Note: the PDK is modified. The flow below ran on IHP SG13G2 with a modified .lib file, in which the cells' delays, pin capacitances and power were randomly rescaled. The results are therefore not those of the original IHP SG13G2. The other PDK files (.lef, .gds, wire RC) are unchanged.

<file path="src/rtl/prog_loader_pkg.sv">
// Shared types and header field layout for the cpu4 program loader.
package prog_loader_pkg;

  // Header command field encoding
  typedef enum logic [1:0] {
    CMD_IMEM = 2'b00,
    CMD_DMEM = 2'b01,
    CMD_RSVD = 2'b10,
    CMD_GO   = 2'b11
  } cmd_e;

  // Loader / run-controller states
  typedef enum logic [2:0] {
    ST_HDR     = 3'd0,
    ST_DATA    = 3'd1,
    ST_RELEASE = 3'd2,
    ST_RUN     = 3'd3,
    ST_DONE    = 3'd4,
    ST_ERR     = 3'd5
  } state_e;

  // Header word bit positions
  localparam int HDR_CMD_HI  = 31;
  localparam int HDR_CMD_LO  = 30;
  localparam int HDR_BASE_HI = 29;
  localparam int HDR_BASE_LO = 16;
  localparam int HDR_CNT_HI  = 15;
  localparam int HDR_CNT_LO  = 0;
  localparam int HDR_BASE_W  = HDR_BASE_HI - HDR_BASE_LO + 1;
  localparam int HDR_CNT_W   = HDR_CNT_HI - HDR_CNT_LO + 1;

endpackage

</file>
<file path="src/rtl/prog_loader.sv">
// Program loader and run controller for cpu4: decodes a header/payload word
// stream into memory writes with the CPU held in reset, then releases the CPU
// on GO and counts run cycles until halt or exception.
module prog_loader
  import prog_loader_pkg::*;
#(
  parameter int ADDR_W      = 8,
  parameter int RELEASE_DLY = 4
) (
  input  logic              clk,
  input  logic              rst,
  input  logic              in_valid,
  output logic              in_ready,
  input  logic [31:0]       in_data,
  output logic              imem_we,
  output logic              dmem_we,
  output logic [ADDR_W-1:0] mem_addr,
  output logic [31:0]       mem_wdata,
  output logic              cpu_rst_,
  input  logic              cpu_halt,
  input  logic              cpu_exception,
  output logic [31:0]       cycle_count,
  output logic              done,
  output logic              error
);

  // Release delay counter only needs to reach RELEASE_DLY-1
  localparam int DLY_W = (RELEASE_DLY > 1) ? $clog2(RELEASE_DLY) : 1;
  localparam logic [DLY_W-1:0] DLY_LAST = DLY_W'(RELEASE_DLY - 1);

  state_e                state_reg, state_next;
  logic                  is_dmem_reg, is_dmem_next;
  logic [ADDR_W-1:0]     addr_reg, addr_next;
  logic [HDR_CNT_W-1:0]  remaining_reg, remaining_next;
  logic [DLY_W-1:0]      dly_reg, dly_next;
  logic                  in_ready_reg, in_ready_next;
  logic                  imem_we_reg, imem_we_next;
  logic                  dmem_we_reg, dmem_we_next;
  logic [ADDR_W-1:0]     mem_addr_reg, mem_addr_next;
  logic [31:0]           mem_wdata_reg, mem_wdata_next;
  logic                  cpu_rst_reg, cpu_rst_next;
  logic [31:0]           cycle_count_reg, cycle_count_next;
  logic                  done_reg, done_next;
  logic                  error_reg, error_next;

  logic                  accept;
  cmd_e                  hdr_cmd;
  logic [HDR_BASE_W-1:0] hdr_base;
  logic [HDR_CNT_W-1:0]  hdr_cnt;
  logic                  base_oor;

  assign accept   = in_valid & in_ready_reg;
  assign hdr_cmd  = cmd_e'(in_data[HDR_CMD_HI:HDR_CMD_LO]);
  assign hdr_base = in_data[HDR_BASE_HI:HDR_BASE_LO];
  assign hdr_cnt  = in_data[HDR_CNT_HI:HDR_CNT_LO];
  // Any base bit above the memory address width makes the header illegal
  assign base_oor = (hdr_base >> ADDR_W) != '0;

  // Next-state and registered-output decode
  always_comb begin
    state_next       = state_reg;
    is_dmem_next     = is_dmem_reg;
    addr_next        = addr_reg;
    remaining_next   = remaining_reg;
    dly_next         = dly_reg;
    imem_we_next     = 1'b0;
    dmem_we_next     = 1'b0;
    mem_addr_next    = mem_addr_reg;
    mem_wdata_next   = mem_wdata_reg;
    cpu_rst_next     = cpu_rst_reg;
    cycle_count_next = cycle_count_reg;
    done_next        = done_reg;
    error_next       = error_reg;

    case (state_reg)
      ST_HDR: begin
        if (accept) begin
          case (hdr_cmd)
            CMD_IMEM, CMD_DMEM: begin
              if (base_oor) begin
                state_next = ST_ERR;
                error_next = 1'b1;
              end else if (hdr_cnt != '0) begin
                state_next     = ST_DATA;
                is_dmem_next   = (hdr_cmd == CMD_DMEM);
                addr_next      = hdr_base[ADDR_W-1:0];
                remaining_next = hdr_cnt;
              end
            end
            CMD_GO: begin
              state_next = ST_RELEASE;
              dly_next   = '0;
            end
            default: begin
              state_next = ST_ERR;
              error_next = 1'b1;
            end
          endcase
        end
      end
      ST_DATA: begin
        if (accept) begin
          imem_we_next   = ~is_dmem_reg;
          dmem_we_next   = is_dmem_reg;
          mem_addr_next  = addr_reg;
          mem_wdata_next = in_data;
          addr_next      = addr_reg + ADDR_W'(1);
          remaining_next = remaining_reg - HDR_CNT_W'(1);
          if (remaining_reg == HDR_CNT_W'(1)) begin
            state_next = ST_HDR;
          end
        end
      end
      ST_RELEASE: begin
        if (dly_reg == DLY_LAST) begin
          cpu_rst_next = 1'b1;
          state_next   = ST_RUN;
        end else begin
          dly_next = dly_reg + DLY_W'(1);
        end
      end
      ST_RUN: begin
        if (cycle_count_reg != 32'hFFFF_FFFF) begin
          cycle_count_next = cycle_count_reg + 32'd1;
        end
        if (cpu_halt) begin
          state_next = ST_DONE;
          done_next  = 1'b1;
        end else if (cpu_exception) begin
          state_next = ST_ERR;
          error_next = 1'b1;
        end
      end
      ST_DONE, ST_ERR: begin
        state_next = state_reg;
      end
      default: begin
        state_next = ST_ERR;
        error_next = 1'b1;
      end
    endcase

    in_ready_next = (state_next == ST_HDR) || (state_next == ST_DATA);
  end

  // State and output registers with synchronous reset
  always_ff @(posedge clk) begin
    if (rst) begin
      state_reg       <= ST_HDR;
      is_dmem_reg     <= 1'b0;
      addr_reg        <= '0;
      remaining_reg   <= '0;
      dly_reg         <= '0;
      in_ready_reg    <= 1'b1;
      imem_we_reg     <= 1'b0;
      dmem_we_reg     <= 1'b0;
      mem_addr_reg    <= '0;
      mem_wdata_reg   <= '0;
      cpu_rst_reg     <= 1'b0;
      cycle_count_reg <= '0;
      done_reg        <= 1'b0;
      error_reg       <= 1'b0;
    end else begin
      state_reg       <= state_next;
      is_dmem_reg     <= is_dmem_next;
      addr_reg        <= addr_next;
      remaining_reg   <= remaining_next;
      dly_reg         <= dly_next;
      in_ready_reg    <= in_ready_next;
      imem_we_reg     <= imem_we_next;
      dmem_we_reg     <= dmem_we_next;
      mem_addr_reg    <= mem_addr_next;
      mem_wdata_reg   <= mem_wdata_next;
      cpu_rst_reg     <= cpu_rst_next;
      cycle_count_reg <= cycle_count_next;
      done_reg        <= done_next;
      error_reg       <= error_next;
    end
  end

  assign in_ready    = in_ready_reg;
  assign imem_we     = imem_we_reg;
  assign dmem_we     = dmem_we_reg;
  assign mem_addr    = mem_addr_reg;
  assign mem_wdata   = mem_wdata_reg;
  assign cpu_rst_    = cpu_rst_reg;
  assign cycle_count = cycle_count_reg;
  assign done        = done_reg;
  assign error       = error_reg;

endmodule

</file>
<file path="config.mk">
export PLATFORM = ihp-sg13g2
export DESIGN_NAME = prog_loader
export DESIGN_NICKNAME = d
export VERILOG_FILES = /design/src/rtl/prog_loader_pkg.sv /design/src/rtl/prog_loader.sv
export SDC_FILE = /design/constraint.sdc
export NUM_CORES = 1
export LEC_CHECK = 0
export BUFFER_PORTS_ARGS = -buffer_cell sg13g2_buf_2
export CORE_MARGIN = 20
export CORE_UTILIZATION = 40
export CTS_BUF_LIST = sg13g2_buf_4 sg13g2_buf_8
export DETAILED_ROUTE_END_ITERATION = 6
export LIB_FILES = /design/modified/sg13g2_stdcell_typ_1p20V_25C.lib
export RECOVER_POWER = 25
export SKIP_LAST_GASP = 1
export SYNTH_ARGS = -nofsm -noshare
export SYNTH_HDL_FRONTEND = slang
export SYNTH_SLANG_ARGS = --single-unit
</file>
<file path="constraint.sdc">
create_clock -name clk -period 1.4 [get_ports clk]
set_clock_uncertainty 0.05 [all_clocks]
set_input_delay 0.07 -clock clk [delete_from_list [all_inputs] [get_ports clk]]
set_output_delay 0.07 -clock clk [all_outputs]
set_load 0.01 [all_outputs]
</file>
<file path="ihp-sg13g2_excerpts/config.mk">
# From ihp-sg13g2/config.mk (excerpt)
# The design's config.mk overrides what is set with ?=.
export DONT_USE_CELLS += \
sg13g2_lgcp_1 \
sg13g2_sighold \
sg13g2_slgcp_1 \
sg13g2_dfrbp_2
export CORE_MARGIN ?= 17.5
export PLACE_DENSITY ?= 0.65
export MIN_ROUTING_LAYER    ?= Metal2
export MAX_ROUTING_LAYER    ?= Metal5
</file>
<file path="ihp-sg13g2_excerpts/tech.lef">
# From ihp-sg13g2/lef/sg13g2_tech.lef (excerpt)
LAYER Metal2
  TYPE ROUTING ;
  DIRECTION VERTICAL ;
  PITCH 0.48 ;
  WIDTH 0.20 ;
END Metal2
LAYER Metal3
  TYPE ROUTING ;
  DIRECTION HORIZONTAL ;
  PITCH 0.42 ;
  WIDTH 0.20 ;
END Metal3
LAYER Metal4
  TYPE ROUTING ;
  DIRECTION VERTICAL ;
  PITCH 0.48 ;
  WIDTH 0.20 ;
END Metal4
LAYER Metal5
  TYPE ROUTING ;
  DIRECTION HORIZONTAL ;
  PITCH 0.42 ;
  WIDTH 0.20 ;
END Metal5
# From ihp-sg13g2/lef/sg13g2_stdcell.lef (excerpt)
SITE CoreSite
  CLASS CORE ;
  SIZE 0.48 BY 3.78 ;
END CoreSite
</file>
<file path="ihp-sg13g2_excerpts/setRC.tcl">
# From ihp-sg13g2/setRC.tcl (excerpt)
# Resistance in kohm and capacitance in pF, per um of wire. Final timing uses extracted values instead.
set_layer_rc -layer Metal2 -resistance 2.53519E-03 -capacitance 1.69121E-04
set_layer_rc -layer Metal3 -resistance 1.54329E-03 -capacitance 1.82832E-04
set_layer_rc -layer Metal4 -resistance 6.31424E-04 -capacitance 1.66454E-04
set_layer_rc -layer Metal5 -resistance 6.84051E-04 -capacitance 8.57431E-05
set_wire_rc -signal -resistance 2.07259E-03 -capacitance 1.73072E-04
set_wire_rc -clock -resistance 2.48603E-03 -capacitance 1.44812E-04
</file>
<file path="ihp-sg13g2_excerpts/modified/cells.lib">
/* modified .lib: these are not the original PDK's values */
/* An excerpt, not the whole library; the values are the modified ones that the flow read. Cells:
   for some kinds of gate, the type with the most total area after synthesis of the first run. Some
   cells of the worst setup path after synthesis of the first run are included. Delay tables are
   given for some arcs of that path, cut to the rows and columns near its slews and loads. Where
   several tables fit an arc's edges, the slowest sets its delay; tables that set no delay on this
   path are left out. Further tables are examples, with their first few index points only. Other
   cells, attributes and tables are omitted. */
/* /design/modified/sg13g2_stdcell_typ_1p20V_25C.lib (modified) */
library (sg13g2_stdcell_typ_1p20V_25C) {
  delay_model : table_lookup;
  capacitive_load_unit (1,pf);
  leakage_power_unit : "1pW";
  time_unit : "1ns";
  voltage_unit : "1V";
  nom_voltage : 1.2;
  power_lut_template (POWER_7x7ds1) {
    variable_1 : input_transition_time;
    variable_2 : total_output_net_capacitance;
  }
  lu_table_template (TIMING_DELAY_7x7ds1) {
    variable_1 : input_net_transition;
    variable_2 : total_output_net_capacitance;
  }
  power_lut_template (passive_POWER_7x1ds1) {
    variable_1 : input_transition_time;
  }
  cell (sg13g2_a21oi_1) {
    area : 9.072;
    cell_leakage_power : 207.203;
    pin (Y) {
      direction : "output";
      function : "!((A1*A2)+B1)";
      timing () {
        related_pin : "A1";
        timing_sense : negative_unate;
        timing_type : combinational;
        cell_rise (TIMING_DELAY_7x7ds1) {
          index_1 ("0.0186, 0.0966, 0.174");
          index_2 ("0.001, 0.0234");
          values ( \
            "0.0431574, 0.164407", \
            "0.066836, 0.194269", \
            "0.0797977, 0.219376" \
          );
        }
      }
      internal_power () {
        related_pin : "B1";
        rise_power (POWER_7x7ds1) {
          index_1 ("0.0186, 0.0966, 0.174");
          index_2 ("0.001, 0.0234, 0.039");
          values ( \
            "0.00156539, 0.00187772, 0.00184891", \
            "0.0015239, 0.00170401, 0.00173753", \
            "0.0016314, 0.00165057, 0.00169211" \
          );
        }
      }
    }
    pin (A1) {
      direction : "input";
      capacitance : 0.00232072;
    }
    pin (A2) {
      direction : "input";
      capacitance : 0.00234811;
    }
    pin (B1) {
      direction : "input";
      capacitance : 0.00221628;
    }
  }
  cell (sg13g2_and2_1) {
    area : 9.072;
    cell_leakage_power : 148.619;
    pin (X) {
      direction : "output";
      function : "(A*B)";
    }
    pin (A) {
      direction : "input";
      capacitance : 0.00287309;
    }
    pin (B) {
      direction : "input";
      capacitance : 0.00286582;
    }
  }
  cell (sg13g2_and4_1) {
    area : 14.5152;
    pin (X) {
      direction : "output";
      function : "(A*B*C*D)";
      timing () {
        related_pin : "A";
        timing_sense : positive_unate;
        timing_type : combinational;
        cell_rise (TIMING_DELAY_7x7ds1) {
          index_1 ("0.0186, 0.0966");
          index_2 ("0.001, 0.0234, 0.039");
          values ( \
            "0.111507, 0.192717, 0.237374", \
            "0.140983, 0.222865, 0.267442" \
          );
        }
      }
    }
    pin (A) {
      direction : "input";
      capacitance : 0.00267784;
    }
    pin (B) {
      direction : "input";
      capacitance : 0.00282024;
    }
    pin (C) {
      direction : "input";
      capacitance : 0.00281504;
    }
    pin (D) {
      direction : "input";
      capacitance : 0.00282404;
    }
  }
  cell (sg13g2_buf_1) {
    area : 7.2576;
    cell_leakage_power : 199.674;
    pin (X) {
      direction : "output";
      function : "A";
    }
    pin (A) {
      direction : "input";
      capacitance : 0.00210495;
    }
  }
  cell (sg13g2_buf_8) {
    area : 23.5872;
    pin (X) {
      direction : "output";
      function : "A";
      timing () {
        related_pin : "A";
        timing_sense : positive_unate;
        timing_type : combinational;
        cell_rise (TIMING_DELAY_7x7ds1) {
          index_1 ("0.0186, 0.0966");
          index_2 ("0.001, 0.1872, 0.312");
          values ( \
            "0.0608987, 0.140295, 0.18811", \
            "0.10211, 0.182788, 0.23044" \
          );
        }
      }
    }
    pin (A) {
      direction : "input";
      capacitance : 0.00796618;
    }
  }
  cell (sg13g2_dfrbpq_1) {
    area : 48.9888;
    cell_leakage_power : 775.984;
    pin (Q) {
      direction : "output";
      function : "IQ";
      timing () {
        related_pin : "CLK";
        timing_sense : non_unate;
        timing_type : rising_edge;
        cell_rise (TIMING_DELAY_7x7ds1) {
          index_1 ("0.0186, 0.0966, 0.174");
          index_2 ("0.0234, 0.039, 0.0648");
          values ( \
            "0.261436, 0.312549, 0.397356", \
            "0.306448, 0.357698, 0.442082", \
            "0.336595, 0.387832, 0.472203" \
          );
        }
      }
    }
    pin (CLK) {
      direction : "input";
      capacitance : 0.00254811;
      internal_power () {
        rise_power (passive_POWER_7x1ds1) {
          index_1 ("0.0186, 0.0966");
          values ( \
            "0.0109363, 0.0105539" \
          );
        }
      }
    }
    pin (D) {
      direction : "input";
      capacitance : 0.00130605;
    }
    pin (RESET_B) {
      direction : "input";
      capacitance : 0.00467973;
    }
    ff (IQ,IQN) {
      clear : "RESET_B'";
      clocked_on : "CLK";
      next_state : "D";
    }
  }
  cell (sg13g2_inv_1) {
    area : 5.4432;
    cell_leakage_power : 137.347;
    pin (Y) {
      direction : "output";
      function : "!(A)";
      timing () {
        related_pin : "A";
        timing_sense : negative_unate;
        timing_type : combinational;
        cell_rise (TIMING_DELAY_7x7ds1) {
          index_1 ("0.0186, 0.0966");
          index_2 ("0.001, 0.0234");
          values ( \
            "0.0156292, 0.0645216", \
            "0.0302734, 0.096808" \
          );
        }
      }
    }
    pin (A) {
      direction : "input";
      capacitance : 0.00335492;
    }
  }
  cell (sg13g2_mux2_1) {
    area : 18.144;
    cell_leakage_power : 453.264;
    pin (X) {
      direction : "output";
      function : "(!S*A0)+(S*A1)";
      timing () {
        related_pin : "S";
        timing_sense : negative_unate;
        timing_type : combinational;
        when : "(A0 * !A1)";
        cell_fall (TIMING_DELAY_7x7ds1) {
          index_1 ("0.0186, 0.0966");
          index_2 ("0.001, 0.0234");
          values ( \
            "0.106727, 0.157607", \
            "0.132434, 0.183258" \
          );
        }
      }
    }
    pin (A0) {
      direction : "input";
      capacitance : 0.00264152;
    }
    pin (A1) {
      direction : "input";
      capacitance : 0.00274038;
    }
    pin (S) {
      direction : "input";
      capacitance : 0.00479779;
    }
  }
  cell (sg13g2_nand2_1) {
    area : 7.2576;
    cell_leakage_power : 161.679;
    pin (Y) {
      direction : "output";
      function : "!(A*B)";
      internal_power () {
        related_pin : "B";
        rise_power (POWER_7x7ds1) {
          index_1 ("0.0186, 0.0966");
          index_2 ("0.001, 0.0234");
          values ( \
            "0.00159206, 0.00171248", \
            "0.00146756, 0.00160138" \
          );
        }
      }
    }
    pin (A) {
      direction : "input";
      capacitance : 0.00251076;
    }
    pin (B) {
      direction : "input";
      capacitance : 0.00259096;
    }
  }
  cell (sg13g2_nand4_1) {
    area : 10.8864;
    pin (Y) {
      direction : "output";
      function : "!(A*B*C*D)";
      timing () {
        related_pin : "A";
        timing_sense : negative_unate;
        timing_type : combinational;
        cell_fall (TIMING_DELAY_7x7ds1) {
          index_1 ("0.0186, 0.0966, 0.174");
          index_2 ("0.001, 0.0234");
          values ( \
            "0.0428566, 0.177157", \
            "0.0624629, 0.202126", \
            "0.0762773, 0.227059" \
          );
        }
      }
    }
    pin (A) {
      direction : "input";
      capacitance : 0.0024978;
    }
    pin (B) {
      direction : "input";
      capacitance : 0.002619;
    }
    pin (C) {
      direction : "input";
      capacitance : 0.00263529;
    }
    pin (D) {
      direction : "input";
      capacitance : 0.00260943;
    }
  }
  cell (sg13g2_nor2_1) {
    area : 7.2576;
    cell_leakage_power : 82.9235;
    pin (Y) {
      direction : "output";
      function : "!(A+B)";
    }
    pin (A) {
      direction : "input";
      capacitance : 0.00246295;
    }
    pin (B) {
      direction : "input";
      capacitance : 0.00236444;
    }
  }
  cell (sg13g2_nor3_2) {
    area : 16.3296;
    pin (Y) {
      direction : "output";
      function : "!(A+B+C)";
      timing () {
        related_pin : "C";
        timing_sense : negative_unate;
        timing_type : combinational;
        cell_rise (TIMING_DELAY_7x7ds1) {
          index_1 ("0.0186, 0.0966");
          index_2 ("0.001, 0.0468");
          values ( \
            "0.0388902, 0.212962", \
            "0.058403, 0.237585" \
          );
        }
      }
    }
    pin (A) {
      direction : "input";
      capacitance : 0.00466535;
    }
    pin (B) {
      direction : "input";
      capacitance : 0.00465896;
    }
    pin (C) {
      direction : "input";
      capacitance : 0.0045132;
    }
  }
  cell (sg13g2_o21ai_1) {
    area : 9.072;
    cell_leakage_power : 255.813;
    pin (Y) {
      direction : "output";
      function : "!((A1+A2)*B1)";
      timing () {
        related_pin : "A1";
        timing_sense : negative_unate;
        timing_type : combinational;
        cell_rise (TIMING_DELAY_7x7ds1) {
          index_1 ("0.0186, 0.0966");
          index_2 ("0.001, 0.0234, 0.039");
          values ( \
            "0.0601573, 0.201264, 0.297886", \
            "0.0858135, 0.230429, 0.327305" \
          );
        }
      }
    }
    pin (A1) {
      direction : "input";
      capacitance : 0.00323669;
    }
    pin (A2) {
      direction : "input";
      capacitance : 0.00320698;
    }
    pin (B1) {
      direction : "input";
      capacitance : 0.00308124;
    }
  }
  cell (sg13g2_or3_1) {
    area : 12.7008;
    cell_leakage_power : 187.761;
    pin (X) {
      direction : "output";
      function : "(A+B+C)";
      timing () {
        related_pin : "A";
        timing_sense : positive_unate;
        timing_type : combinational;
        cell_rise (TIMING_DELAY_7x7ds1) {
          index_1 ("0.0186, 0.0966");
          index_2 ("0.001, 0.0234");
          values ( \
            "0.0703665, 0.144095", \
            "0.114932, 0.18909" \
          );
        }
      }
    }
    pin (A) {
      direction : "input";
      capacitance : 0.00274988;
    }
    pin (B) {
      direction : "input";
      capacitance : 0.00267929;
    }
    pin (C) {
      direction : "input";
      capacitance : 0.00254726;
    }
  }
  cell (sg13g2_tiehi) {
    area : 7.2576;
    cell_leakage_power : 84.7765;
    pin (L_HI) {
      direction : "output";
      function : "1";
    }
  }
  cell (sg13g2_xnor2_1) {
    area : 14.5152;
    cell_leakage_power : 301.889;
    pin (Y) {
      direction : "output";
      function : "!(A^B)";
      timing () {
        related_pin : "A";
        timing_sense : non_unate;
        timing_type : combinational;
        cell_rise (TIMING_DELAY_7x7ds1) {
          index_1 ("0.0186, 0.0966, 0.174");
          index_2 ("0.001, 0.0234");
          values ( \
            "0.0685391, 0.234883", \
            "0.103242, 0.275415", \
            "0.124799, 0.310422" \
          );
        }
      }
    }
    pin (A) {
      direction : "input";
      capacitance : 0.00607153;
    }
    pin (B) {
      direction : "input";
      capacitance : 0.00549537;
    }
  }
}
</file>
Results with the modified .lib:
* Yosys cells after proc, flatten, opt, wreduce, memory -nomap -nowiden
Cells that the tools add are included.
** Storage, ports and cells
- Latch bits :: 0
- Memory bits (writable) :: 0
- Bits in read-only memories :: 0
- Output and inout port bits :: 78
- Register bits after elaboration :: 108
- Memories :: 0
** Operators by class
- Div/mod/pow operators :: 0
- $mul :: 0
- Bitwise operators :: 6
- $add $sub $neg :: 4
- $lt $le $gt $ge :: 0
- Equal/unequal tests :: 22
- Shifts and indexed selects :: 0
- Reduce and logical (&&, ||, !) cells :: 20
- Muxes and demuxes :: 32
** Operators with widths (number)
- $mux W16 :: 5
- $mux W8 :: 5
- $add A32 B1 Y32 const B :: 1
- $ne A32 B32 Y1 const B :: 1
- $pmux W16 S2 :: 1
- $mux W3 :: 8
- $ne A2 B2 Y1 const B :: 10
- $eq A16 B1 Y1 const B :: 1
- $pmux W8 S2 :: 1
- $reduce_bool A16 Y1 :: 1
- $sub A16 B1 Y16 const B :: 1
- $pmux W3 S5 :: 1
- $reduce_bool A14 Y1 :: 1
- $reduce_and A6 Y1 :: 2
- $add A8 B1 Y8 const B :: 1
- $reduce_and A2 Y1 :: 4
- $eq A3 B1 Y1 const B :: 2
- $eq A3 B2 Y1 const B :: 2
- $eq A3 B3 Y1 const B :: 2
- $logic_not A3 Y1 :: 2
- $mux W2 :: 3
- $pmux W3 S2 :: 1
- $not A1 Y1 :: 5
- $reduce_and A5 Y1 :: 1
- 16 further kinds :: 22

* Depth between registers and ports, before layout
Gate-level depths: netlist of the first run.
- Depth after elaboration :: 8
- Depth in mapped cells :: 9
- Gate-level depth less buffers :: 5

* Worst setup path before layout of the first run
No wires, ideal clock.
- Path kind :: reg-to-reg
- Start :: register cycle_count_reg[1], in the netlist cycle_count[1]
- End :: register cycle_count_reg[22], in the netlist cycle_count[22]
- Setup time :: 0.140 ns
- Slack :: 0.012 ns
- Period minus slack after synthesis :: 1.388 ns
- Arrival time :: 1.198 ns
- Stages on the path, launching flop included :: 10
- Buffers on the path :: 4
- Cell sequence :: dfrbpq_1 -> and4_1 -> buf_8 -> and4_1 -> buf_8 -> nand4_1 -> buf_4 -> buf_16 -> nor3_2 -> mux2_1
** On the way
- Cells in the longest elaborated chain, start to end :: 2
- Elaborated cells on any way between the ends :: 3
- Those cells by class :: add/sub: 1; eq/ne: 1; reduce/logical: 1
** Ends and longest elaborated chain
- from (decl) :: RTL line prog_loader.sv:42 : logic [31:0] cycle_count_reg, cycle_count_next;
- from (signal assigned) :: RTL line prog_loader.sv:175 : cycle_count_reg <= cycle_count_next;
- parallel branches: the longest is 2 deep, another holds $add A32 B1 Y32
Several ways; the timed one is not identified.
A chain may end at the register's enable or synchronous reset.

* Worst setup path after layout of the first run
- Start :: input in_data[15]
- End :: register remaining_reg[14]
** On the way
- Cells in the longest elaborated chain, start to end :: 3
** Ends and longest elaborated chain
- from (decl) :: RTL line prog_loader.sv:14 : input logic [31:0] in_data,
- $reduce_bool A16 Y1 :: RTL line prog_loader.sv:83 : end else if (hdr_cnt != '0) begin
- $ne A2 B2 Y1 (no source line)
- $reduce_and A6 Y1 (no source line)
- to (signal assigned) :: RTL line prog_loader.sv:167 : remaining_reg <= remaining_next;
- to (decl) :: RTL line prog_loader.sv:34 : logic [HDR_CNT_W-1:0] remaining_reg, remaining_next;
Every way passes these cells.

* The excerpt's cells in the synthesized netlist of the first run
** Cells by type
- dfrbpq_1 :: number 108, total area 5290.8 um2
- a21oi_1 :: number 102, total area 925.3 um2
- nand2_1 :: number 117, total area 849.1 um2
- o21ai_1 :: number 51, total area 462.7 um2
- mux2_1 :: number 16, total area 290.3 um2
- nor2_1 :: number 38, total area 275.8 um2
- or3_1 :: number 18, total area 228.6 um2
- buf_1 :: number 28, total area 203.2 um2
- nand4_1 :: number 13, total area 141.5 um2
- and2_1 :: number 13, total area 117.9 um2
- and4_1 :: number 8, total area 116.1 um2
- buf_8 :: number 4, total area 94.3 um2
- inv_1 :: number 16, total area 87.1 um2
- nor3_2 :: number 3, total area 49.0 um2
- xnor2_1 :: number 1, total area 14.5 um2
- tiehi :: number 1, total area 7.3 um2
- other types (19) :: number 129, total area 1409.7 um2
- all cells :: number 666, total area 10563.3 um2

* Slew, load and delay along the worst setup path after synthesis of the first run
No wires, ideal clock.
** Start of the path
- Path kind :: reg-to-reg
- Launch clock arrival :: 0.0000 ns
** Arc by arc
- dfrbpq_1 :: pins CLK->Q, edge in and out rise->rise, input slew 0.0000 ns, load 0.0242 pF, arc delay 0.2533 ns
- and4_1 :: pins B->X, edge in and out rise->rise, input slew 0.1255 ns, load 0.0081 pF, arc delay 0.1886 ns
- buf_8 :: pins A->X, edge in and out rise->rise, input slew 0.0587 ns, load 0.0207 pF, arc delay 0.0906 ns
- and4_1 :: pins A->X, edge in and out rise->rise, input slew 0.0280 ns, load 0.0081 pF, arc delay 0.1408 ns
- buf_8 :: pins A->X, edge in and out rise->rise, input slew 0.0571 ns, load 0.0157 pF, arc delay 0.0876 ns
- nand4_1 :: pins A->Y, edge in and out rise->fall, input slew 0.0254 ns, load 0.0033 pF, arc delay 0.0584 ns
- buf_4 :: pins A->X, edge in and out fall->fall, input slew 0.0580 ns, load 0.0333 pF, arc delay 0.1132 ns
- buf_16 :: pins A->X, edge in and out fall->fall, input slew 0.0446 ns, load 0.0318 pF, arc delay 0.0883 ns
- nor3_2 :: pins C->Y, edge in and out fall->rise, input slew 0.0249 ns, load 0.0048 pF, arc delay 0.0551 ns
- mux2_1 :: pins S->X, edge in and out rise->fall, input slew 0.0628 ns, load 0.0013 pF, arc delay 0.1220 ns
** End of the path
- Arrival time :: 1.1979 ns
- Data required time :: 1.2095 ns
- Slack :: 0.0116 ns

Results with the modified .lib:
==> impl_summary.txt, run 1 <==
----------------------------------------------------
[Critical path]
  End of the worst register-to-register path ... cycle_count[23]
  Worst EP required ... 1.46 ns
  Type of origin of the critical path ... primary input
  Start of the worst register-to-register path ... cycle_count[2]
  Depth of the worst register-to-register path ... 6
  List of cells traversed by the critical path ... dlygate4sd3_1, buf_2, nor4_1, nand4_1, a21oi_1, buf_1, buf_2, o21ai_1, a21oi_1
  Arrival time worst endpoint ... 1.43 ns
  Setup Crit Path Kind ... primary input to flop
  Reg2reg setup slack ... 0.06 ns
  Kind of end point of the critical path ... flop
  Highest-delay cell along the critical path ... dlygate4sd3_1
  Highest cell delay on the worst timing path ... 0.39 ns
  Crit Path Max Fanout ... 7

[Timing]
  Final period demand of the worst path ... 1.36 ns
  Worst-case headroom to the max-slew limit ... 0.911
  Fmax ... 733 MHz
  Final TNS setup ... 0 ns
  Pins over their fanout limit ... 1
  Measured slew at the worst slew-check pin ... 0.224 ns
  Smallest hold slack ... 0.0279 ns
  Share of the clock period used by the worst path ... 0.974
  Final count of hold timing violations ... 0
  Number of max-slew violations in the final report ... 0
  Final setup violation count ... 0

[Layout]
  Post-synthesis to final-layout area growth ... 29.7%
  Most frequent cells in the layout ... buf_1, nand2_1, tiehi
  Most common cell after layout, fill and taps aside ... buf_1
  N_diodes ... 0
  Final non-filler cell total ... 1009
  Layout net count ... 1044
  Share of final-layout standard cells stronger than drive strength 1 ... 0.123

[Floorplan]
  Effective utilization at floorplan ... 0.410
  Die Y ... 203 µm
  Std cell rows ... 42
  Die ar. ... 41000 µm²
  Number of well-tap cells placed ... 0
  Width of the die ... 203 µm
  Count of boundary I/O pins ... 115
  Std-Cell Core Area ... 25800 µm²

[Yosys]
  Cell taking the most area after synthesis ... dfrbpq_1
  Per-instance average area after synthesis ... 15.9 µm²
  Netlist cell types ... 35
  Leading cell types by total area after synthesis ... dfrbpq_1, a21oi_1, nand2_1
  Warnings from Yosys ... 1
  Portion of synthesized cell area occupied by the leading cell type ... 0.501
  Synthesized cell area ... 10600 µm²
  Sequential share of the synthesized area ... 0.501
  Synth Instances ... 666
  Synthesized flop and latch total ... 108

[Placement]
  Cell total after placement ... 947
  Total half-perimeter wirelength after legalization and detailed placement ... 17300 µm
  IO buf count ... 114
  Final weighted congestion in routability-driven placement ... 0.561

[Drt]
  Count of routing violations after the opening detailed-route iteration ... 225
  Number of antenna-violating nets in the routed design ... 0
  Sum of routed wire length over all layers ... 21900 µm
  DRC Markers ... 0
  Via count ... 5382
  DR pass1 iterations ... 4
  Routed length per placed instance ... 21.7 µm
  Via-to-Cell Ratio ... 5.33

[Power]
  IR drop worst, VDD ... 0.00688 V
  Power Total ... 6350 µW
  Power density over the cells ... 463 nW/µm²
  Leakage component of the power ... 1.22 µW

[Global route]
  First-pass GRT wire length ... 34800 µm
  Grt total ovfl ... 0
  Pin count of the biggest net entering global routing ... 17
  Vias in the first global route ... 5473
  Total track usage ... 0.0724
  Initial antenna violation count ... 0

[Clock tree]
  Clock tree from TritonCTS ... done
  Clock tree root buffer cell ... buf_8
  Worst-path clk slew ... 0.04 ns
  TritonCTS sink count ... 108
  Worst-skew pair later-pin latency ... 0.26 ns
  Clock H-tree levels ... 4
  Maximum clock insertion buffer count ... 2
  TritonCTS buffer count ... 17

[Job]
  Max-capacitance violation count ... 0

[Status]
  Violations in the final reports ... max-fanout violations
  Outcome ... finished, violations left

[Hold path]
  Destination of the worst hold path ... remaining_reg[10]
  Number of stages on the worst hold path ... 4
  Type of the worst min-delay path ... primary input to flop
  Worst hold path startpoint ... in_data[10]

----------------------------------------------------
## per-stage QoR
stage | util | area [µm²] | worst slack (ns)
after global routing | 0.532 | 13700 | -0.00893
after detailed placement | 0.493 | 12700 | 0.0205
after global placement | 0.493 | 12700 | 0.0481
after floorplan | - | 11300 | 0.0116
after CTS | 0.530 | 13600 | 0.0181
final | 0.532 | 13700 | 0.0360
## layout make-up
cell class                 instances  area (µm²)
tie                              108         784
sequential                       108        5290
timing repair buffer             267        2470
clock inverter                     4        21.8
inverter                          16        87.1
clock buffer                      17         401
fill                            1494       12100
multi-input combinational        489        4630
## routing by layer
metal	wire [µm]	track usage	vias up
Metal5	18	0	-
Metal4	477	0	2
Metal3	9480	0.113	75
Metal2	12000	0.185	2323
Metal1	-	-	2982
## where the power goes
| group | total (µW) | internal, µW | switching (µW) |
|---|---|---|---|
| Clock | 1480 | 770 | 710 |
| Combinational | 590 | 244 | 346 |
| Sequential | 4280 | 4240 | 37.3 |
## worst max-delay path: cells and delay by family
| family | cells | cell delay, ns |
|---|---|---|
| and+or+nand+nor | 2 | 0.28 |
| buffers and inverters | 4 | 0.78 |
| AOI/OAI and AO/OA | 3 | 0.30 |
## cells in the mapped netlist, drive strengths merged
cell type    n
xnor2        1
nand4       13
nand2      117
buf         52
inv         16
a21o         9
dfrbpq     108
and4         8
o21ai       51
or3         19
nor4        10
nor2b       13
or4          3
nand2b       6
nand3       20
mux2        16
and2        13
a21oi      102
or2          6
tiehi        1
nor3        27
nor2        39
and3         6
a221oi       4
nand3b       3
a22oi        3
## timing repair
action | CTS | global route
hold endpoints to repair | 35 | 1
hold buffers | 32 | 1
setup buffers | 0 | 8
setup endpoints to repair | 0 | 63
resized for setup | 0 | 14
## worst max path at each step
stage	from	end	slack (ns)	cells after the start
detailed placement	in_data[11]	addr_reg[7]	0.02	8
floorplan	cycle_count[1]	cycle_count[22]	0.01	9
global route	cycle_count[24]	cycle_count[9]	-0.009	7
global placement	in_data[11]	addr_reg[7]	0.05	8
CTS	in_data[15]	addr_reg[7]	0.02	9
finish	in_data[15]	remaining_reg[14]	0.04	9
## logic make-up (layout without fill, tap and decap cells)
| kind of cell | after synthesis | count (layout) | share of synthesized area |
|---|---|---|---|
| other | 1 | 108 | 0.000687 |
| and+or+nand+nor | 303 | 303 | 0.257 |
| xor gates and xnor gates | 1 | 1 | 0.00137 |
| DFF | 108 | 108 | 0.501 |
| AOI/OAI and AO/OA | 169 | 169 | 0.151 |
| muxes | 16 | 16 | 0.0275 |
| buffers and inverters | 68 | 304 | 0.0622 |
Power figures use the tool's default switching activity.
==> run 2: changes to the inputs <==
--- a/config.mk
+++ b/config.mk
@@ -7,7 +7,7 @@
 export LEC_CHECK = 0
 export BUFFER_PORTS_ARGS = -buffer_cell sg13g2_buf_2
 export CORE_MARGIN = 20
-export CORE_UTILIZATION = 40
+export CORE_UTILIZATION = 30
 export CTS_BUF_LIST = sg13g2_buf_4 sg13g2_buf_8
 export DETAILED_ROUTE_END_ITERATION = 6
 export LIB_FILES = /design/modified/sg13g2_stdcell_typ_1p20V_25C.lib
Results with the modified .lib:
==> run 2 against run 1 <==
Effect of this change: the run still ends with max-fanout violations unresolved; largest power group unchanged; global-route usage down 1.1 points; fmax increased by 1.8%; total power hardly changed; design area decreased by 0.58%; die area grew 26%; count of clock-buffer cells in the layout stayed put; highest routed layer is now Metal4; critical path depth rose by 1; wire length grew 6.8%; non-clock buffer count shrank 10; largest cell class unchanged; flip-flop and latch count unchanged.
==> impl_summary.txt, run 2 (same netlist as run 1, synthesis figures left out) <==
----------------------------------------------------
[Placement]
  IO buf count ... 114 (unchanged)
  Placement-stage worst setup slack ... -0.114 ns (was 0.0205 ns)
  Final weighted congestion in routability-driven placement ... 0.497 (was 0.561)
  Total half-perimeter wirelength after legalization and detailed placement ... 18500 µm (was 17300 µm)

[Global route]
  Busiest metal layer after global routing ... Metal2 (unchanged)
  First-pass GRT wire length ... 36600 µm (was 34800 µm)
  Metal2 layer usage reported by global route ... 0.154 (was 0.185)
  Total track usage ... 0.0609 (was 0.0724)
  Vias in the first global route ... 5583 (was 5473)
  Pin count of the biggest net entering global routing ... 17 (unchanged)
  Metal3 Track Usage GR ... 0.0947 (was 0.113)
  Initial antenna violation count ... 0 (unchanged)
  Metal4 usage in global routing ... 0.00111 (was 0)
  Grt total ovfl ... 0 (unchanged)

[Clock tree]
  Clock tree from TritonCTS ... done (unchanged)
  Clock H-tree levels ... 4 (unchanged)
  Clock tree root buffer cell ... buf_8 (unchanged)
  Worst-path clk slew ... 0.04 ns (about the same)
  TritonCTS buffer count ... 17 (unchanged)
  Maximum clock insertion buffer count ... 2 (unchanged)
  TritonCTS sink count ... 108 (unchanged)
  Worst-skew pair later-pin latency ... 0.25 ns (was 0.26 ns)

[Drt]
  Sum of routed wire length over all layers ... 23400 µm (was 21900 µm)
  Via-to-Cell Ratio ... 5.51 (was 5.33)
  Routed length per placed instance ... 23.4 µm (was 21.7 µm)
  Number of antenna-violating nets in the routed design ... 0 (unchanged)
  Count of routing violations after the opening detailed-route iteration ... 222 (was 225)
  DRC Markers ... 0 (unchanged)
  Via count ... 5504 (was 5382)
  DR pass1 iterations ... 4 (unchanged)

[Timing]
  Fmax ... 746 MHz (was 733 MHz)
  Setup repair after global routing missed its margin ... yes
  Pins over their fanout limit ... 1 (unchanged)
  Final period demand of the worst path ... 1.34 ns (was 1.36 ns)
  Setup WS post-layout ... 0.0603 ns (was 0.0360 ns)
  Final setup violation count ... 0 (unchanged)
  Final count of hold timing violations ... 0 (unchanged)
  Share of the clock period used by the worst path ... 0.957 (was 0.974)
  Measured slew at the worst slew-check pin ... 0.237 ns (was 0.224 ns)
  Worst-case headroom to the max-slew limit ... 0.905 (was 0.911)
  Number of max-slew violations in the final report ... 0 (unchanged)

[Layout]
  N_diodes ... 0 (unchanged)
  Most frequent cells in the layout ... buf_1, nand2_1, tiehi (unchanged)
  Share of final-layout standard cells stronger than drive strength 1 ... 0.129 (was 0.123)
  Layout net count ... 1034 (was 1044)
  Most common cell after layout, fill and taps aside ... buf_1 (unchanged)
  Post-synthesis to final-layout area growth ... 28.9% (was 29.7%)

[Power]
  Power Total ... 6350 µW (about the same)
  Leakage component of the power ... 1.95 µW (was 1.22 µW)
  IR drop worst, VDD ... 0.00850 V (was 0.00688 V)
  Power density over the cells ... 466 nW/µm² (was 463 nW/µm²)

[Floorplan]
  Std-Cell Core Area ... 34000 µm² (was 25800 µm²)
  Effective utilization at floorplan ... 0.311 (was 0.410)
  Die Y ... 228 µm (was 203 µm)
  Std cell rows ... 48 (was 42)
  Die ar. ... 51800 µm² (was 41000 µm²)
  Width of the die ... 228 µm (was 203 µm)
  Number of well-tap cells placed ... 0 (unchanged)
  Count of boundary I/O pins ... 115 (unchanged)

[Critical path]
  Kind of end point of the critical path ... flop (unchanged)
  Crit Path Max Fanout ... 8 (was 7)
  Type of origin of the critical path ... primary input (unchanged)
  Worst EP required ... 1.45 ns (was 1.46 ns)
  Setup Crit Path Kind ... primary input to flop (unchanged)
  Arrival time worst endpoint ... 1.39 ns (was 1.43 ns)

[Hold path]
  Type of the worst min-delay path ... primary input to flop (unchanged)

[Status]
  Violations in the final reports ... max-fanout violations (unchanged)
  Outcome ... finished, violations left (unchanged)

[Job]
  Max-capacitance violation count ... 0 (unchanged)

----------------------------------------------------
run 2: changes by cell type in the layout (fill, tap and decap cells not counted), sizes merged:
| cell | previous run | this run |
|---|---|---|
| buf | 251 | 242 |
| dlygate4sd3 | 33 | 32 |
run 2: per-stage QoR:
step / TNS [ns] / hold WS [ns] / area [µm²] / instances / util
global placement: 0 / 0.198 / 12600 / 937 / 0.371
CTS: 0 / 0.00558 / 13600 / 992 / 0.400
global route: -0.129 / 0.0333 / 13600 / 999 / 0.401
detailed placement: -0.498 / 0.198 / 12600 / 938 / 0.372
floorplan: 0 / 0.119 / 11300 / 773 / -
finish: 0 / 0.0194 / 13600 / 999 / 0.401
run 2: power breakdown:
part | internal [µW] | switching, µW
Combinational | 233 | 350
Sequential | 4240 | 37.6
Clock | 771 | 720
run 2: layout make-up:
type | instances | area [µm²]
Timing Repair Buffer | 257 | 2390
Inverter | 16 | 87.1
Tie cell | 108 | 784
Clock buffer | 17 | 401
Multi-Input combinational cell | 489 | 4640
Fill cell | 2207 | 20300
Sequential cell | 108 | 5300
Clock inverter | 4 | 21.8
run 2: critical path: stages:
cell           delay [ns]
dlygate4sd3_1        0.40
buf_2                0.11
nor4_1               0.14
nand4_1              0.10
buf_4                0.11
a21oi_2              0.07
buf_8                0.10
buf_2                0.14
o21ai_1              0.08
a21oi_1              0.07
run 2: timing repair:
action | in CTS | in global routing
setup buffers | 1 | 7
setup endpoints to repair | 6 | 70
hold buffers | 32 | 0
gates resized for setup | 3 | 21
hold endpoints to repair | 34 | 0
pin swaps | 1 | 5
run 2: worst paths after layout:
path	startpoint	to	slack [ns]	cells after the start
hold reg to reg	is_dmem_reg	imem_we	0.25	1
setup reg to reg	cycle_count[2]	cycle_count[23]	0.06	6
setup / recovery	in_data[0]	addr_reg[7]	0.06	10
hold / removal	cpu_exception	state_reg[1]	0.02	4
run 2: per-layer routing:
metal | wire [µm] | share of wire | vias to the layer above
Metal1 | - | - | 2949
Metal2 | 12800 | 0.55 | 2460
Metal3 | 10100 | 0.43 | 95
Metal4 | 540 | 0.023 | 0
Metal5 | 0 | 0 | -
==> run 3: changes to the inputs <==
--- a/config.mk
+++ b/config.mk
@@ -10,6 +10,7 @@
 export CORE_UTILIZATION = 30
 export CTS_BUF_LIST = sg13g2_buf_4 sg13g2_buf_8
 export DETAILED_ROUTE_END_ITERATION = 6
+export HOLD_SLACK_MARGIN = 0.08
 export LIB_FILES = /design/modified/sg13g2_stdcell_typ_1p20V_25C.lib
 export RECOVER_POWER = 25
 export SKIP_LAST_GASP = 1
Results with the modified .lib:
==> run 3 against run 2 <==
Effect of this change: design area rose by 0.36%; flip-flop and latch count did not move; non-clock buffer count rose by 3; clock power barely moved; die area did not move; count of clock-buffer cells in the layout did not move; the flow still finishes with violations (max-fanout violations); largest cell class unchanged.
==> impl_summary.txt, run 3 (same netlist as run 1, synthesis figures left out) <==
----------------------------------------------------
[Drt]
  Routed length per placed instance ... 23.4 µm (about the same)
  Number of antenna-violating nets in the routed design ... 0 (unchanged)
  Via-to-Cell Ratio ... 5.46 (was 5.51)
  DRC Markers ... 0 (unchanged)
  Sum of routed wire length over all layers ... 23500 µm (was 23400 µm)
  Via count ... 5473 (was 5504)
  Count of routing violations after the opening detailed-route iteration ... 242 (was 222)
  DR pass1 iterations ... 4 (unchanged)

[Power]
  Power Total ... 6360 µW (was 6350 µW)
  IR drop worst, VDD ... 0.00850 V (about the same)
  Power density over the cells ... 465 nW/µm² (was 466 nW/µm²)
  Leakage component of the power ... 1.95 µW (about the same)

[Clock tree]
  Worst-path clk slew ... 0.04 ns (about the same)
  Clock tree root buffer cell ... buf_8 (unchanged)
  TritonCTS buffer count ... 17 (unchanged)
  Worst-skew pair later-pin latency ... 0.25 ns (about the same)
  Clock H-tree levels ... 4 (unchanged)
  Clock tree from TritonCTS ... done (unchanged)
  Maximum clock insertion buffer count ... 2 (unchanged)
  TritonCTS sink count ... 108 (unchanged)

[Critical path]
  List of cells traversed by the critical path ... and4_1, and4_2, nand4_1, buf_2, or3_1, a21oi_1 (was dlygate4sd3_1, buf_2, nor4_1, nand4_1, buf_4, a21oi_2, buf_8, buf_2, o21ai_1, a21oi_1)
  Crit path buffers/inverters ... 1 (was 5)
  Type of origin of the critical path ... flop (was primary input)
  Highest cell delay on the worst timing path ... 0.22 ns (was 0.40 ns)
  Kind of end point of the critical path ... flop (unchanged)
  CP top delay family ... simple AND/OR/NAND/NOR gates (was buffers and inverters)
  Arrival time worst endpoint ... 1.40 ns (was 1.39 ns)
  Crit Path Max Fanout ... 6 (was 8)
  Setup Crit Path Kind ... flop to flop (was primary input to flop)
  Critical path startpoint ... cycle_count[2] (was in_data[0])
  Worst EP required ... 1.45 ns (about the same)
  Highest-delay cell along the critical path ... dfrbpq_1 (was dlygate4sd3_1)
  Start of the worst register-to-register path ... cycle_count[2] (unchanged)

[Layout]
  Final non-filler cell area ... 13700 µm² (was 13600 µm²)
  Total of fill cells in the finished design ... 2204 (was 2207)
  Layout net count ... 1037 (was 1034)
  Most common cell after layout, fill and taps aside ... buf_1 (unchanged)
  Share of final-layout standard cells stronger than drive strength 1 ... 0.129 (about the same)
  Storage element area ... 5300 µm² (unchanged)
  Post-synthesis to final-layout area growth ... 29.4% (was 28.9%)
  Utilization after layout ... 0.402 (was 0.401)
  N_diodes ... 0 (unchanged)
  Area used by multi-input combinational logic ... 4640 µm² (unchanged)
  Most frequent cells in the layout ... buf_1, nand2_1, tiehi (unchanged)

[Global route]
  Vias in the first global route ... 5590 (was 5583)
  Pin count of the biggest net entering global routing ... 17 (unchanged)
  Total track usage ... 0.0609 (about the same)
  Initial antenna violation count ... 0 (unchanged)
  First-pass GRT wire length ... 36700 µm (was 36600 µm)
  Grt total ovfl ... 0 (unchanged)

[Timing]
  Share of the clock period used by the worst path ... 0.965 (was 0.957)
  Number of max-slew violations in the final report ... 0 (unchanged)
  Pins over their fanout limit ... 1 (unchanged)
  Final period demand of the worst path ... 1.35 ns (was 1.34 ns)
  Setup repair after global routing missed its margin ... yes (unchanged)
  Final setup violation count ... 0 (unchanged)
  Fmax ... 740 MHz (was 746 MHz)
  Worst-case headroom to the max-slew limit ... 0.901 (was 0.905)
  Measured slew at the worst slew-check pin ... 0.249 ns (was 0.237 ns)
  Final count of hold timing violations ... 0 (unchanged)

[Floorplan]
  Std cell rows ... 48 (unchanged)
  Width of the die ... 228 µm (unchanged)
  Die Y ... 228 µm (unchanged)
  Effective utilization at floorplan ... 0.311 (unchanged)
  Die ar. ... 51800 µm² (unchanged)
  Number of well-tap cells placed ... 0 (unchanged)
  Std-Cell Core Area ... 34000 µm² (unchanged)
  Count of boundary I/O pins ... 115 (unchanged)

[Placement]
  IO buf count ... 114 (unchanged)
  Final weighted congestion in routability-driven placement ... 0.497 (unchanged)
  Total half-perimeter wirelength after legalization and detailed placement ... 18500 µm (unchanged)
  Placed inst area ... 12600 µm² (unchanged)

[Job]
  Max-capacitance violation count ... 0 (unchanged)

[Hold path]
  Worst hold path startpoint ... in_data[28] (was cpu_exception)
  Type of the worst min-delay path ... primary input to flop (unchanged)

[Status]
  Violations in the final reports ... max-fanout violations (unchanged)
  Outcome ... finished, violations left (unchanged)

----------------------------------------------------
## run 3: power by group
part / internal [µW] / switching (µW)
logic: 237 / 352
registers: 4240 / 37.7
clock network: 771 / 720
## run 3: area by class of cell
cell class / count / share of cell area
clock buffers: 17 / 0.0293
clock inverters: 4 / 0.00159
inverters: 16 / 0.00637
multi-input cells: 489 / 0.339
flip-flops and latches: 108 / 0.388
tie cells: 108 / 0.0574
repair buffers: 260 / 0.178
## run 3: path summary, 6_finish.rpt
check	to	slack (ns)	cells past startpoint
setup reg to reg	cycle_count[19]	0.05	6
hold reg to reg	imem_we	0.25	1
hold / removal	state_reg[0]	0.15	5
setup / recovery	cycle_count[19]	0.05	6
## run 3: worst register-to-register path, stage delays in order (launching register included)
cell and delay, ns:
dfrbpq_1 0.22, and4_1 0.18, and4_2 0.20, nand4_1 0.17
buf_2 0.17, or3_1 0.15, a21oi_1 0.07
## run 3: layer usage
layer   part of all wire  GRT usage  routed length (µm)  up-vias
Metal5           0.00017          0                   4        -
Metal4             0.017    0.00111                 404        2
Metal3              0.43     0.0946               10100       79
Metal2              0.55      0.155               13000     2435
Metal1                 -          -                   -     2957
## run 3: stage by stage
step	hold WS, ns	instances	setup TNS, ns	setup WS (ns)
finish	0.155	1002	0	0.0491
global route	0.159	1002	-0.129	-0.0293
CTS	0.137	995	0	0.00183
detailed placement	0.198	938	-0.498	-0.114
global placement	0.198	937	0	0.0688
floorplan	0.119	773	0	0.0116
## run 3: what timing repair did
action	4_1_cts	5_1_grt
resized for setup	3	21
setup buffers	1	7
hold endpoints to repair	62	0
pin swaps	1	5
hold buffers	35	0
endpoints found under the setup margin	6	70
